## config.mk

```make
export PLATFORM = asap7
export DESIGN_NAME = life_engine_flat
export DESIGN_NICKNAME = d
export VERILOG_FILES = /design/src/rtl/life_engine_if.sv /design/src/rtl/life_engine.sv /design/src/flat_wrapper.sv
export SDC_FILE = /design/constraint.sdc
export NUM_CORES = 1
export LEC_CHECK = 0
export BUFFER_PORTS_ARGS = -buffer_cell BUFx4_ASAP7_75t_R
export CAP_MARGIN = 10
export CELL_PAD_IN_SITES_DETAIL_PLACEMENT = 1
export CELL_PAD_IN_SITES_GLOBAL_PLACEMENT = 1
export CORE_UTILIZATION = 45
export CORNER = TC
export CTS_CLUSTER_SIZE = 24
export DETAILED_ROUTE_END_ITERATION = 16
export PLACE_DENSITY_LB_ADDON = 0.05
export REMOVE_ABC_BUFFERS = 1
export SETUP_SLACK_MARGIN = 5.0
export SLEW_MARGIN = 15
export SYNTH_ARGS = -nofsm -noshare
export SYNTH_HDL_FRONTEND = slang
export SYNTH_SLANG_ARGS = --single-unit
```

## constraint.sdc

```tcl
# times in ps, capacitances in fF
create_clock -name clk -period 650 [get_ports clk]
set_input_delay 65 -clock clk [delete_from_list [all_inputs] [get_ports clk]]
set_output_delay 65 -clock clk [all_outputs]
set_load 5 [all_outputs]
```

## src/rtl/life_engine_if.sv

```systemverilog
`timescale 1ns/1ps
// Control, cell-edit and renderer read signals of the Game-of-Life engine.
// The master side drives controls and the read address; the slave side is the engine.
interface life_engine_if #(
    parameter int AW = 6
);
    logic          frame_tick;
    logic          run;
    logic          step;
    logic          load;
    logic          wrap_en;
    logic          wr_en;
    logic [AW-1:0] wr_addr;
    logic          wr_data;
    logic [AW-1:0] rd_addr;
    logic          rd_data;
    logic          busy;
    logic [15:0]   gen_count;

    modport master (
        output frame_tick, run, step, load, wrap_en, wr_en, wr_addr, wr_data, rd_addr,
        input  rd_data, busy, gen_count
    );

    modport slave (
        input  frame_tick, run, step, load, wrap_en, wr_en, wr_addr, wr_data, rd_addr,
        output rd_data, busy, gen_count
    );
endinterface

```

## src/rtl/life_engine.sv

```systemverilog
`timescale 1ns/1ps
// Game-of-Life engine: one cell per clock into a shadow board, whole-board commit.
// Latency SIZE+2 cycles from trigger to visible generation; read port is combinational.
// No backpressure: step/edit requests while busy are dropped, load aborts any compute.
module life_engine #(
    parameter int BIT_WIDTH      = 3,
    parameter int BIT_HEIGHT     = 3,
    parameter int FRAMES_PER_GEN = 60,
    parameter logic [(2**BIT_WIDTH)*(2**BIT_HEIGHT)-1:0] SEED = '0
) (
    input  logic          clk,
    input  logic          reset,
    life_engine_if.slave  bus
);
    localparam int SIZE = (2**BIT_WIDTH) * (2**BIT_HEIGHT);
    localparam int AW   = BIT_WIDTH + BIT_HEIGHT;
    localparam int FC_W = (FRAMES_PER_GEN > 1) ? $clog2(FRAMES_PER_GEN) : 1;

    typedef enum logic [1:0] {IDLE, COMPUTE, COMMIT} state_t;

    state_t            state_q, state_d;
    logic [SIZE-1:0]   cur, nxt;
    logic [AW-1:0]     idx;
    logic [FC_W-1:0]   frame_cnt;
    logic [15:0]       gen_count;

    logic [BIT_WIDTH-1:0]  x, nx;
    logic [BIT_HEIGHT-1:0] y, ny;
    logic                  x_off, y_off;
    logic [3:0]            ncount;
    logic                  next_cell;
    logic                  frame_hit;
    logic                  start;

    assign x = idx[BIT_WIDTH-1:0];
    assign y = idx[AW-1:BIT_WIDTH];

    // Power-of-two board: plain truncating adds give the toroidal wrap for free,
    // so only the non-wrapping case needs explicit edge detection.
    always_comb begin
        ncount = '0;
        nx     = '0;
        ny     = '0;
        x_off  = 1'b0;
        y_off  = 1'b0;
        for (int dy = -1; dy <= 1; dy++) begin
            for (int dx = -1; dx <= 1; dx++) begin
                if (!(dx == 0 && dy == 0)) begin
                    nx    = x + dx[BIT_WIDTH-1:0];
                    ny    = y + dy[BIT_HEIGHT-1:0];
                    x_off = (dx == -1 && x == '0) || (dx == 1 && x == '1);
                    y_off = (dy == -1 && y == '0) || (dy == 1 && y == '1);
                    if (bus.wrap_en || !(x_off || y_off))
                        ncount = ncount + 4'(cur[{ny, nx}]);
                end
            end
        end
    end

    assign next_cell = (ncount == 4'd3) || (cur[idx] && ncount == 4'd2);
    assign frame_hit = bus.frame_tick && bus.run && (frame_cnt == FC_W'(FRAMES_PER_GEN - 1));
    assign start     = (state_q == IDLE) && !bus.load && !bus.wr_en && (bus.step || frame_hit);

    always_comb begin
        state_d = state_q;
        if (bus.load) begin
            state_d = IDLE;
        end else begin
            case (state_q)
                IDLE:    if (start) state_d = COMPUTE;
                COMPUTE: if (idx == AW'(SIZE - 1)) state_d = COMMIT;
                COMMIT:  state_d = IDLE;
                default: state_d = IDLE;
            endcase
        end
    end

    always_ff @(posedge clk) begin
        if (reset) begin
            state_q   <= IDLE;
            cur       <= SEED;
            nxt       <= '0;
            idx       <= '0;
            frame_cnt <= '0;
            gen_count <= '0;
        end else begin
            state_q <= state_d;
            // The frame divider free-runs with run, so a terminal count hit while busy is lost.
            if (bus.frame_tick && bus.run)
                frame_cnt <= frame_hit ? '0 : frame_cnt + 1'b1;
            if (bus.load) begin
                cur <= SEED;
                idx <= '0;
            end else begin
                case (state_q)
                    IDLE: begin
                        if (bus.wr_en)
                            cur[bus.wr_addr] <= bus.wr_data;
                        else if (start)
                            idx <= '0;
                    end
                    COMPUTE: begin
                        nxt[idx] <= next_cell;
                        idx      <= idx + 1'b1;
                    end
                    COMMIT: begin
                        cur       <= nxt;
                        gen_count <= gen_count + 16'd1;
                    end
                    default: ;
                endcase
            end
        end
    end

    assign bus.rd_data   = cur[bus.rd_addr];
    assign bus.busy      = (state_q != IDLE);
    assign bus.gen_count = gen_count;
endmodule

```

## src/flat_wrapper.sv

```systemverilog
// flat-port wrapper written by rule: the top's interface ports become plain ports
module life_engine_flat 
#(
    parameter int BIT_WIDTH      = 3,
    parameter int BIT_HEIGHT     = 3,
    parameter int FRAMES_PER_GEN = 60,
    parameter logic [(2**BIT_WIDTH)*(2**BIT_HEIGHT)-1:0] SEED = '0
)
  (clk, reset, bus_frame_tick, bus_run, bus_step, bus_load, bus_wrap_en, bus_wr_en, bus_wr_addr, bus_wr_data, bus_rd_addr, bus_rd_data, bus_busy, bus_gen_count);
  life_engine_if #(.AW(6)) bus_i ();
  input  logic clk;
  input  logic reset;
  input wire logic [$bits(bus_i.frame_tick)-1:0] bus_frame_tick;
  input wire logic [$bits(bus_i.run)-1:0] bus_run;
  input wire logic [$bits(bus_i.step)-1:0] bus_step;
  input wire logic [$bits(bus_i.load)-1:0] bus_load;
  input wire logic [$bits(bus_i.wrap_en)-1:0] bus_wrap_en;
  input wire logic [$bits(bus_i.wr_en)-1:0] bus_wr_en;
  input wire logic [$bits(bus_i.wr_addr)-1:0] bus_wr_addr;
  input wire logic [$bits(bus_i.wr_data)-1:0] bus_wr_data;
  input wire logic [$bits(bus_i.rd_addr)-1:0] bus_rd_addr;
  output wire logic [$bits(bus_i.rd_data)-1:0] bus_rd_data;
  output wire logic [$bits(bus_i.busy)-1:0] bus_busy;
  output wire logic [$bits(bus_i.gen_count)-1:0] bus_gen_count;
  assign bus_i.frame_tick = bus_frame_tick;
  assign bus_i.run = bus_run;
  assign bus_i.step = bus_step;
  assign bus_i.load = bus_load;
  assign bus_i.wrap_en = bus_wrap_en;
  assign bus_i.wr_en = bus_wr_en;
  assign bus_i.wr_addr = bus_wr_addr;
  assign bus_i.wr_data = bus_wr_data;
  assign bus_i.rd_addr = bus_rd_addr;
  assign bus_rd_data = bus_i.rd_data;
  assign bus_busy = bus_i.busy;
  assign bus_gen_count = bus_i.gen_count;
  life_engine #(.BIT_WIDTH(BIT_WIDTH), .BIT_HEIGHT(BIT_HEIGHT), .FRAMES_PER_GEN(FRAMES_PER_GEN), .SEED(SEED)) u_core (.clk(clk), .reset(reset), .bus(bus_i));
endmodule
```

# == After elaboration in Yosys (flattened, before gate mapping) ==
# Cells that the tools add are included.
# word_totals
ff_bits,158
latchBits,0
ram_bits,0
rom_bits,0
in_bits,21
output_inout_bits,18
word_cells,133
memories,0
# classes
addsub,14
n_mul,0
div,0
magnitude_cmp,13
n_eq_ne,12
shift,0
mux,43
bitwise_logic,1
reduce_logical,44
# op_table
cell,count
64-bit bitwise mux,2
64-bit one-hot mux with 2 select lines,1
6-bit by 7-bit less-than comparator with 1-bit output (second input constant),11
64-bit two-way mux,1
1-bit binary-select mux with 6-bit select,10
4-bit by 1-bit adder with 4-bit output,7
4-bit two-way mux,7
6-bit two-way mux,3
16-bit by 1-bit adder with 16-bit output (second input constant),1
1-bit logical OR,14
1-bit two-way mux,13
6-bit by 1-bit adder with 6-bit output (second input constant),2
1-bit demux with 6-bit select,2
6-bit == test (second input constant),2
6-bit by 1-bit >= comparator with 1-bit output (second input constant),2
6-bit one-hot mux with 2 select lines,1
1-bit logical NOT,10
4-bit by 2-bit == test with 1-bit output (second input constant),2
1-bit logical AND,8
2-bit AND reduction,4
3-bit by 1-bit adder with 3-bit output (second input constant),2
3-bit adder (second input constant),2
3-bit == test (second input constant),2
3-bit logical NOT,2
other kinds (11),16

# == Logic depth before layout (Yosys ltp) ==
# Gate-level depths: netlist (run 1).
# logic_depth
word_depth,23
mapped_depth,19
ltp_nobuf,15

# == Worst setup path before layout (run 1) ==
# OpenSTA, ideal clock, no wires.
# synth_path
path_kind,register -> register
start,register u_core.idx[0]
end,register u_core.nxt[63]
arrival_ps,611.2
required_ps,629.6
setup_slack_ps,18.4
stages_incl_launch_ff,18
n_path_buf,2
period_less_slack_ps,631.6
cell_sequence,DFFHQNx1 > INVx1 > BUFx3 > AND3x2 > AOI221x1 > AO21x1 > OA211x2 > OA22x2 > XNOR2x2 > AO21x1 > XOR2x2 > FAx1 > XOR2x2 > OR2x2 > AO221x1 > OA21x2 > BUFx6f > AO32x1
# synth_between
elab_chain_cells,23
word_cells_on_any_way,63
classes_between,add/sub (9); order compare (2); eq/ne (3); mux (29); reduce/logical (20)
# synth_lines
element,line_no,rtl
start: declaration,life_engine.sv:23,logic [AW-1:0] idx;
start signal: assignment,life_engine.sv:104,idx <= idx + 1'b1;
"parallel branches: the longest is 22 deep, another holds 4-bit by 1-bit adder with 4-bit output",--,
64-bit bitwise mux *,life_engine.sv:103,nxt[idx] <= next_cell;
end signal: indexed assignment,life_engine.sv:103,
end: declaration,life_engine.sv:22,"logic [SIZE-1:0] cur, nxt;"
# Mark *: on every way between the ends. The select of a mux whose other input is x is not followed.
# A chain may end at the register's enable or synchronous reset.

# == Worst setup path after layout (run 1) ==
# layout_path
start,register u_core.idx[1]
end,register u_core.nxt[36]
# Same word-level chain as after synthesis.

==> results of run 1 <==
[state kept, by name, indices dropped and copies added (netlist names)]
register	cells
u_core.state_q	2
u_core.frame_cnt	6
u_core.nxt	64
u_core.bus.gen_count	16
u_core.idx	6
u_core.cur	64
[critical path: cells and delay by family, from the launching register on]
family	cells	cell delay (ps)
fa+ha+maj	2	78
buf+inv	5	145
xor+xnor	3	95
compound gates	7	209
simple gates	2	54
flops	1	67
[timing repair]
item	4_1_cts	5_1_grt
endpoints found under the hold margin	3	0
resized for setup	2	1
hold buffers	1	0
setup buffers	1	0
endpoints found under the setup margin	64	64
pin swaps	1	1
[worst max path at each step]
stage	to	cells past startpoint
floorplan	u_core.nxt[10]	14
CTS	u_core.nxt[36]	18
detailed placement	u_core.nxt[19]	17
global route	u_core.nxt[36]	18
global placement	u_core.nxt[19]	17
finish	u_core.nxt[36]	19
[kinds of logic (layout without fill, tap and decap cells)]
family,Yosys count,after routing
buffers and inverters,304,309
XOR/XNOR,18,18
adder cells (fa/ha/maj),4,4
AND/OR/NAND/NOR,600,600
flip-flops,158,158
AO/OA/AOI/OAI,453,453
[power groups by stage]
stage          registers [uW]  logic [uW]  clock network, uW
2_1_floorplan             300        29.6                  0
3_3_place_gp              300        48.6                  0
3_5_place_dp              300        48.9                  0
4_1_cts                   290        49.1                287
5_1_grt                   289        51.4                296
6_report                  290        49.7                286
[cell usage in the layout (no fill, tap or decap), drive strengths merged, types with 7 or more instances in the layout]
master | netlist | layout
NAND2 | 186 | 186
INV | 166 | 171
DFFHQN | 158 | 158
BUF | 138 | 138
OA211 | 136 | 136
OR3 | 108 | 108
AND3 | 100 | 100
AO32 | 83 | 83
AO21 | 77 | 77
AND2 | 69 | 69
AND4 | 68 | 68
OA21 | 35 | 35
AOI21 | 31 | 31
NOR2 | 29 | 29
AOI211 | 29 | 29
OR2 | 21 | 21
OAI21 | 16 | 16
XNOR2 | 13 | 13
OA222 | 11 | 11
OR5 | 7 | 7
OR4 | 7 | 7
[stage by stage]
stage	setup WS, ps	total power, uW	hold slack [ps]	TNS (ps)
6_report	-23.35	625.3	19.10	-1119
5_1_grt	-37.42	636.9	12.69	-2061
4_1_cts	-15.16	626.4	15.23	-653.3
3_5_place_dp	-21.05	348.5	57.91	-1109
3_3_place_gp	-17.44	348.2	57.24	-881.5
2_1_floorplan	-392.3	329.4	56.38	-24942
[final cells by class]
| cell class | instances | area [sq um] |
|---|---|---|
| fill | 2640 | 196.7 |
| multi-input combinational | 1075 | 111.7 |
| sequential | 158 | 46.12 |
| timing repair buffer | 111 | 11.42 |
| inverter | 166 | 7.334 |
| clock buffer | 27 | 5.220 |
| tap | 144 | 4.199 |
| clock inverter | 5 | 0.4520 |
[routing by layer]
metal  global-route usage [%]  up-vias  part of all wire [%]
M7                          0        -                     0
M6                          0        0                     0
M5                      2.632        2                   1.8
M4                      2.868       91                   9.0
M3                      28.17      929                    49
M2                      33.07     8576                    40
M1                          -     5556                     -
==> out/metrics.csv, run 1 <==
stage,metric,value,unit
detailed_routing,ANT nets after route,0,
place,post-placement cell area,180.4,sq um
setup_path,worst r2r src,u_core.idx[1],
detailed_routing,M2 Wirelength,2.233,mm
detailed_routing,Avg WL per Cell,3.305,um
timing,period utilization,103.6,%
cells_and_area,area grow syn2layout,5.870,%
place,hpwl dp,4.179,mm
detailed_routing,initial drt markers,459,
grt,GR Overflow Total,0,
detailed_routing,DR pass1 iterations,4,
power,sw frac,23.99,%
power,Cell Pwr Density,3354,nW/um^2
timing,count of final hold-check violations,0,
worst_hold_path,hold path start,reset,
power,LEAKAGE,0.1965,uW
synth,fraction of registers with async set/reset,0,%
synth,simple logic cell fraction of the synthesized area,30.73,%
cts,CTS tree,done,
place,GPL Wtd Cong,0.6507,
cts,"CTS clk-pin slew, worst paths",16,ps
power,Reg power frac,46.3,%
synth,"count leader, synth",NAND2x1,
die,die area,474.5,sq um
synth,largest family of logic cells by synthesized area,simple AND/OR/NAND/NOR gates,
worst_hold_path,Hold Path Depth,3,
timing,RSZ-0062 raised after global routing,yes,
die,IO Pins,39,
die,Initial Util,45.97,%
synth,commonest cells in the synthesized netlist,"NAND2x1, INVx1, DFFHQNx1",
setup_path,CP max stage cell,DFFHQNx3,
setup_path,CP Capture Type,flop,
cts,H-Tree Depth,4,
setup_path,CP Launch Type,flop,
setup_path,"slowest stage delay, CP",67,ps
setup_path,FF-to-FF setup slack,-23,ps
synth,compound-gate portion of the synthesized area,30.70,%
synth,Synth Area per Inst,0.1146,sq um
setup_path,crit path kind,flop to flop,
place,port buffer count,38,
grt,number of global-route vias before repair,13340,
detailed_routing,M3 wire length,2.735,mm
synth,register bit total from synthesis,158,
worst_hold_path,worst hold path type,input pin to flop,
setup_path,worst reg2reg path depth,19,
synth,Syn Inst Count,1537,
timing,Max-slew headroom,33.68,%
timing,minimum clock period after layout,673.3,ps
cts,clock sink total,158,
timing,FMAX,1485,MHz
die,die width,21.78,um
synth,ranking of synthesized cells by area,"DFFHQNx1, NAND2x1, OA211x2, AO32x1, OR3x1",
detailed_routing,DR WL M4,499,um
run_status,status,"complete, but fails checks",
detailed_routing,drt drc,0,
cts,Clock Tree Root,BUFx4,
cells_and_area,proportion of layout cells with a drive suffix above 1,29.25,%
power,Net Switching,150.0,uW
setup_path,crit path from,u_core.idx[1],
synth,largest area contributor in the netlist,DFFHQNx1,
setup_path,FF-to-FF End,u_core.nxt[36],
timing,Post-Route Skew,7.697,ps
place,Cells after DPL,1652,
power,Gate power share,7.9,%
cells_and_area,"final std cell area, no fill",186.5,sq um
setup_path,worst path required time,730,ps
synth,xor and xnor area share after synthesis,1.656,%
detailed_routing,vias per cell,8.988,
power,VDD IR max,1.508,mV
synth,number of synthesis warnings,1,
cts,CTS buffer count,17,
synth,post-synth top area share,26.16,%
die,site row count,72,
timing,worst setup slack after layout,-23.35,ps
power,internal power,475.1,uW
synth,sequential share of the synthesized area,26.16,%
timing,final setup fails,64,
grt,global-route wire length before repair,8.053,mm
cells_and_area,n_diodes,0,
cells_and_area,Layout Nets,1551,
detailed_routing,drt total wl,5.572,mm
cells_and_area,Layout Utilization,48.66,%
setup_path,CP Cell Sequence,BUFx6f -> INVx3 -> BUFx3 -> OR4x1 -> OA211x2 -> AND3x1 -> OA222x2 -> OA22x2 -> XNOR2x2 -> AO21x1 -> XOR2x2 -> FAx1 -> BUFx3 -> XOR2x2 -> MAJx2 -> AO21x1 -> OA21x2 -> BUFx6f -> AO32x1,
flow_run,# Max-Cap Violations,0,
synth,adder-cell area share of the yosys netlist,0.3394,%
synth,Most used DFF post-synth,DFFHQNx1,
setup_path,WP data arrival,753,ps
grt,Total GRT Usage,13.79,%
timing,fin. max-slew vios,0,
detailed_routing,via count,15150,
cts,Skew-Pair Late Insertion Delay,89,ps
cts,CTS Buffer Depth,2,
setup_path,crit-path max FO,29,
die,CORE AREA,383.2,sq um
die,Die Span Y,21.78,um
run_status,failing checks,negative setup slack,
power,Clk pwr share,45.7,%
synth,mapped cell area,176.1,sq um
worst_hold_path,WHS Endpoint,u_core.bus.gen_count[3],
synth,Yosys cell types,43,
cells_and_area,fin cells,1686,
grt,pin count of the biggest net entering global routing,77,
timing,Least-Margin Pin Slew,212.2,ps
(Power assumes the default switching activity.)
==> run 2, diff against run 1 <==
--- a/config.mk
+++ b/config.mk
@@ -13,6 +13,7 @@
 export CORNER = TC
 export CTS_CLUSTER_SIZE = 24
 export DETAILED_ROUTE_END_ITERATION = 16
+export MAX_ROUTING_LAYER = M5
 export PLACE_DENSITY_LB_ADDON = 0.05
 export REMOVE_ABC_BUFFERS = 1
 export SETUP_SLACK_MARGIN = 5.0
==> out/metrics.csv, run 2 (synthesis gave the netlist of run 1 again) <==
stage,metric,value,unit
cts,CTS tree,done,
power,VDD IR max,1.705,mV
run_status,failing checks,negative setup slack,
worst_hold_path,hold path start,reset,
power,Reg power frac,45.7,%
setup_path,WP data arrival,755,ps
cells_and_area,Layout Utilization,48.76,%
cts,H-Tree Depth,4,
cts,Clock Tree Root,BUFx4,
setup_path,worst r2r src,u_core.idx[1],
detailed_routing,via count,15230,
cts,CTS buffer count,17,
setup_path,"CP delay by family, top",compound AO/OA/AOI/OAI gates,
cells_and_area,"commonest non-fill, non-tap cell in the layout",NAND2x1,
detailed_routing,initial drt markers,378,
place,GPL Wtd Cong,0.7088,
timing,worst setup slack after layout,-23.27,ps
timing,FMAX,1485,MHz
setup_path,CP Capture Type,flop,
die,IO Pins,39,
cells_and_area,fin cells,1686,
power,Net Switching,163.0,uW
setup_path,CP max stage cell,DFFHQNx3,
setup_path,FF-to-FF setup slack,-23,ps
detailed_routing,DR pass1 iterations,4,
timing,Post-Route Skew,7.213,ps
place,port buffer count,38,
cts,clock sink total,158,
place,Cells after DPL,1651,
flow_run,# Max-Cap Violations,0,
setup_path,crit-path max FO,31,
detailed_routing,ANT nets after route,0,
power,internal power,469.5,uW
cells_and_area,fillers,2649,
grt,global-route wire length before repair,8.164,mm
cells_and_area,n_diodes,0,
detailed_routing,Avg WL per Cell,3.336,um
detailed_routing,M3 wire length,2.754,mm
power,Gate power share,7.9,%
cells_and_area,area grow syn2layout,6.085,%
setup_path,"slowest stage delay, CP",73,ps
run_status,status,"complete, but fails checks",
power,Final Power,632.7,uW
grt,pin count of the biggest net entering global routing,77,
cells_and_area,Layout Nets,1551,
cells_and_area,Regs by FF count,"u_core.cur: 64 flops, u_core.nxt: 64 flops, u_core.bus.gen_count: 16 flops",
timing,count of final hold-check violations,0,
worst_hold_path,worst hold path type,input pin to flop,
cts,Skew-Pair Late Insertion Delay,90,ps
timing,final setup fails,64,
power,Clk pwr share,46.4,%
power,LEAKAGE,0.1968,uW
cells_and_area,most frequent cells in the layout,"NAND2x1, INVx1, DFFHQNx1",
grt,GR Overflow Total,0,
detailed_routing,vias per cell,9.031,
setup_path,CP Launch Type,flop,
cells_and_area,proportion of layout cells with a drive suffix above 1,29.18,%
cts,CTS Buffer Depth,2,
setup_path,Buf/Inv on CP,4,
setup_path,Levels on crit path,19,
setup_path,worst path required time,732,ps
power,Cell Pwr Density,3386,nW/um^2
setup_path,crit path kind,flop to flop,
detailed_routing,drt total wl,5.625,mm
die,CORE AREA,383.2,sq um
timing,RSZ-0062 raised after global routing,yes,
timing,Max-slew headroom,30.03,%
power,sw frac,25.76,%
detailed_routing,DR WL M4,447,um
detailed_routing,drt drc,0,
grt,Total GRT Usage,18.17,%
timing,fin. max-slew vios,0,
die,site row count,72,
timing,Least-Margin Pin Slew,223.9,ps
cts,"CTS clk-pin slew, worst paths",18,ps
die,die area,474.5,sq um
setup_path,FF-to-FF End,u_core.nxt[2],
timing,period utilization,103.6,%
worst_hold_path,Hold Path Depth,3,
worst_hold_path,WHS Endpoint,u_core.frame_cnt[4],
setup_path,worst reg2reg path depth,19,
die,die width,21.78,um
die,Initial Util,45.97,%
grt,number of global-route vias before repair,13290,
detailed_routing,M2 Wirelength,2.314,mm
setup_path,CP Cell Sequence,BUFx6f -> BUFx3 -> OR2x2 -> OA211x2 -> AOI21x1 -> AO22x1 -> OR3x1 -> AND4x1 -> XNOR2x2 -> AO21x1 -> XOR2x2 -> FAx1 -> BUFx3 -> XOR2x2 -> MAJx2 -> AO21x1 -> OA21x2 -> BUFx12f -> AO32x1,
place,hpwl dp,4.165,mm
timing,minimum clock period after layout,673.3,ps
die,Die Span Y,21.78,um
place,pre-CTS setup slack,-19.69,ps
run 2: worst max path at each step:
stage	startpoint	endpoint	slack [ps]
finish	u_core.idx[1]	u_core.nxt[2]	-23
detailed placement	u_core.idx[1]	u_core.nxt[41]	-20
global route	u_core.idx[1]	u_core.nxt[41]	-36
CTS	u_core.idx[1]	u_core.nxt[8]	-11
floorplan	u_core.idx[1]	u_core.nxt[10]	-392
global placement	u_core.idx[1]	u_core.nxt[63]	-15
run 2: area by class of cell:
class / instances / area [sq um] / share of cell area (%)
multi-input cells: 1075 / 111.7 / 59.79
inverters: 166 / 7.348 / 3.933
clock inverters: 10 / 1.283 / 0.6867
clock buffers: 22 / 4.768 / 2.552
repair buffers: 111 / 11.42 / 6.110
flip-flops and latches: 158 / 46.12 / 24.68
well taps: 144 / 4.199 / 2.247
run 2: power groups by stage:
| stage | registers, uW | logic, uW | clock network, uW |
|---|---|---|---|
| 2_1_floorplan | 300 | 29.6 | 0 |
| 3_3_place_gp | 300 | 48.7 | 0 |
| 3_5_place_dp | 300 | 49.1 | 0 |
| 4_1_cts | 289 | 49.3 | 295 |
| 5_1_grt | 288 | 51.7 | 304 |
| 6_report | 289 | 50.0 | 294 |
run 2: what timing repair did:
item	in CTS	in global routing
hold endpoints to repair	3	0
setup buffers	1	1
pin swaps	1	2
setup endpoints to repair	64	64
resized for setup	2	3
hold buffers	1	0
run 2: worst min-delay path, cell delays in order:
cell and delay [ps]:
BUFx2 13, BUFx4 30, AOI21x1 10
run 2: per-layer routing:
metal / share of wire, % / vias to the layer above / global-route usage [%]
M1: - / 5555 / -
M2: 41 / 8697 / 34.47
M3: 49 / 884 / 28.18
M4: 7.9 / 90 / 2.364
M5: 1.9 / 0 / 2.632
M6: 0 / 0 / -
M7: 0 / - / -
run 2: metrics by stage:
stage / TNS, ps / cell area (sq um) / hold slack [ps]
2_1_floorplan: -24942 / 165.1 / 56.38
3_3_place_gp: -697.8 / 180.1 / 57.45
3_5_place_dp: -1012 / 180.1 / 58.00
4_1_cts: -511.2 / 186.5 / 12.39
5_1_grt: -2038 / 186.8 / 11.09
6_report: -1081 / 186.8 / 18.05
==> run 3, diff against run 2 <==
--- a/config.mk
+++ b/config.mk
@@ -21,3 +21,4 @@
 export SYNTH_ARGS = -nofsm -noshare
 export SYNTH_HDL_FRONTEND = slang
 export SYNTH_SLANG_ARGS = --single-unit
+export TNS_END_PERCENT = 1
==> out/metrics.csv, run 3 (synthesis gave the netlist of run 1 again) <==
stage,metric,value,unit
run_status,status,"complete, but fails checks",
run_status,failing checks,negative setup slack,
grt,number of global-route vias before repair,13290,
cells_and_area,area of the multi-input gates,111.7,sq um
setup_path,crit path from,u_core.idx[1],
power,LEAKAGE,0.1968,uW
setup_path,crit path kind,flop to flop,
timing,count of final hold-check violations,0,
setup_path,FF-to-FF setup slack,-26,ps
timing,final setup fails,64,
cts,Clock Tree Root,BUFx4,
setup_path,Levels on crit path,19,
die,CORE AREA,383.2,sq um
timing,minimum clock period after layout,675.5,ps
power,VDD IR max,1.714,mV
timing,RSZ-0062 raised after global routing,yes,
power,Final Power,632.5,uW
cts,Skew-Pair Late Insertion Delay,90,ps
power,Gate power share,7.9,%
setup_path,"CP delay by family, top",compound AO/OA/AOI/OAI gates,
setup_path,CP max stage cell,DFFHQNx3,
cells_and_area,fillers,2649,
setup_path,worst r2r src,u_core.idx[1],
cts,H-Tree Depth,4,
place,Cells after DPL,1651,
detailed_routing,initial drt markers,394,
power,Reg power frac,45.7,%
cells_and_area,Regs by FF count,"u_core.cur: 64 flops, u_core.nxt: 64 flops, u_core.bus.gen_count: 16 flops",
cells_and_area,proportion of layout cells with a drive suffix above 1,29.18,%
setup_path,Buf/Inv on CP,4,
worst_hold_path,Hold Path Depth,3,
setup_path,CP Cell Sequence,BUFx6f -> BUFx3 -> OR2x2 -> OA211x2 -> AOI21x1 -> AO22x1 -> OR3x1 -> AND4x1 -> XNOR2x2 -> AO21x1 -> XOR2x2 -> FAx1 -> BUFx3 -> XOR2x2 -> MAJx2 -> AO21x1 -> OA21x2 -> BUFx12f -> AO32x1,
power,Cell Pwr Density,3385,nW/um^2
power,Clk pwr share,46.4,%
setup_path,crit path capture,u_core.nxt[41],
timing,setup TNS,-1214,ps
detailed_routing,Avg WL per Cell,3.332,um
timing,Least-Margin Pin Slew,224.8,ps
detailed_routing,DR pass1 iterations,4,
cells_and_area,n_diodes,0,
setup_path,worst reg2reg path depth,19,
worst_hold_path,worst hold path type,input pin to flop,
cells_and_area,most frequent cells in the layout,"NAND2x1, INVx1, DFFHQNx1",
cells_and_area,area grow syn2layout,6.085,%
place,port buffer count,38,
timing,fin. max-slew vios,0,
setup_path,FF-to-FF End,u_core.nxt[41],
cts,CTS buffer count,17,
power,internal power,469.5,uW
detailed_routing,drt total wl,5.618,mm
setup_path,CP Capture Type,flop,
timing,worst setup slack after layout,-25.51,ps
grt,Total GRT Usage,18.17,%
place,hpwl dp,4.165,mm
setup_path,crit-path max FO,31,
die,Die Span Y,21.78,um
cts,CTS Buffer Depth,2,
setup_path,worst path required time,732,ps
die,Initial Util,45.97,%
die,site row count,72,
timing,period utilization,103.9,%
timing,Post-Route Skew,7.628,ps
grt,global-route wire length before repair,8.163,mm
power,sw frac,25.73,%
die,IO Pins,39,
detailed_routing,via count,15080,
cts,CTS tree,done,
cells_and_area,"commonest non-fill, non-tap cell in the layout",NAND2x1,
detailed_routing,drt drc,0,
cts,"CTS clk-pin slew, worst paths",17,ps
setup_path,WP data arrival,757,ps
timing,FMAX,1480,MHz
detailed_routing,vias per cell,8.942,
die,die area,474.5,sq um
setup_path,CP Launch Type,flop,
flow_run,# Max-Cap Violations,0,
place,GPL Wtd Cong,0.7088,
grt,GR Overflow Total,0,
timing,Max-slew headroom,29.76,%
cts,clock sink total,158,
die,die width,21.78,um
detailed_routing,ANT nets after route,0,
cells_and_area,fin cells,1686,
grt,pin count of the biggest net entering global routing,77,
power,Net Switching,162.7,uW
cells_and_area,register area,46.12,sq um
setup_path,"slowest stage delay, CP",73,ps
cells_and_area,Layout Nets,1551,
==> run 3: cell counts in the layout (fill, tap and decap cells not counted) <==
Identical to the previous run, type by type.
==> run 3: layout make-up <==
class | instances | share of cell area [%]
Inverter | 166 | 3.933
Multi-Input combinational cell | 1075 | 59.79
Clock buffer | 22 | 2.552
Clock inverter | 10 | 0.6867
Timing Repair Buffer | 111 | 6.110
Sequential cell | 158 | 24.68
Tap cell | 144 | 2.247
==> run 3: power groups by stage <==
stage / Sequential, uW / Clock [uW] / Combinational [uW]
after global placement: 300 / 0 / 48.7
after global routing: 288 / 304 / 51.7
final: 289 / 293 / 49.9
after detailed placement: 300 / 0 / 49.1
after CTS: 289 / 295 / 49.3
after floorplan: 300 / 0 / 29.6
==> run 3: metal layers <==
metal  up-vias  GRT usage [%]  wire length (um)
M1        5555              -                 -
M2        8563          34.45              2331
M3         871          28.19              2736
M4          88          2.364               441
M5           0          2.632               109
M6           0              -                 0
M7           -              -                 0
==> run 3: how the worst min path moves through the flow <==
stage / startpoint / end / slack [ps]
finish: reset / u_core.frame_cnt[5] / 19
global route: reset / u_core.frame_cnt[5] / 11
CTS: reset / u_core.frame_cnt[5] / 12
detailed placement: u_core.nxt[29] / u_core.cur[29] / 58
global placement: u_core.nxt[29] / u_core.cur[29] / 57
floorplan: u_core.nxt[0] / u_core.cur[0] / 56
==> run 3: worst reg2reg max path, stage by stage, from the launching register on <==
cell and delay [ps]:
DFFHQNx3 73, BUFx6f 29, BUFx3 31, OR2x2 25, OA211x2 36, AOI21x1 17, AO22x1 31, OR3x1 19
AND4x1 36, XNOR2x2 38, AO21x1 23, XOR2x2 36, FAx1 49, BUFx3 25, XOR2x2 32, MAJx2 30
AO21x1 20, OA21x2 36, BUFx12f 31, AO32x1 51
==> run 3: timing repair <==
action / CTS / global route
setup endpoints to repair: 64 / 64
pin swaps: 1 / 2
hold buffers: 1 / 0
gates cloned: 0 / 0
resized for setup: 2 / 3
setup buffers: 1 / 1
endpoints found under the hold margin: 3 / 0
==> run 3: stage by stage <==
step / setup slack [ps] / area [sq um] / util, % / hold WS, ps
finish: -25.51 / 186.8 / 48.76 / 19.19
global placement: -14.70 / 180.1 / 47.01 / 57.45
detailed placement: -19.69 / 180.1 / 47.01 / 58.00
global route: -35.80 / 186.8 / 48.76 / 11.09
CTS: -11.05 / 186.5 / 48.68 / 12.39
floorplan: -392.3 / 165.1 / - / 56.38
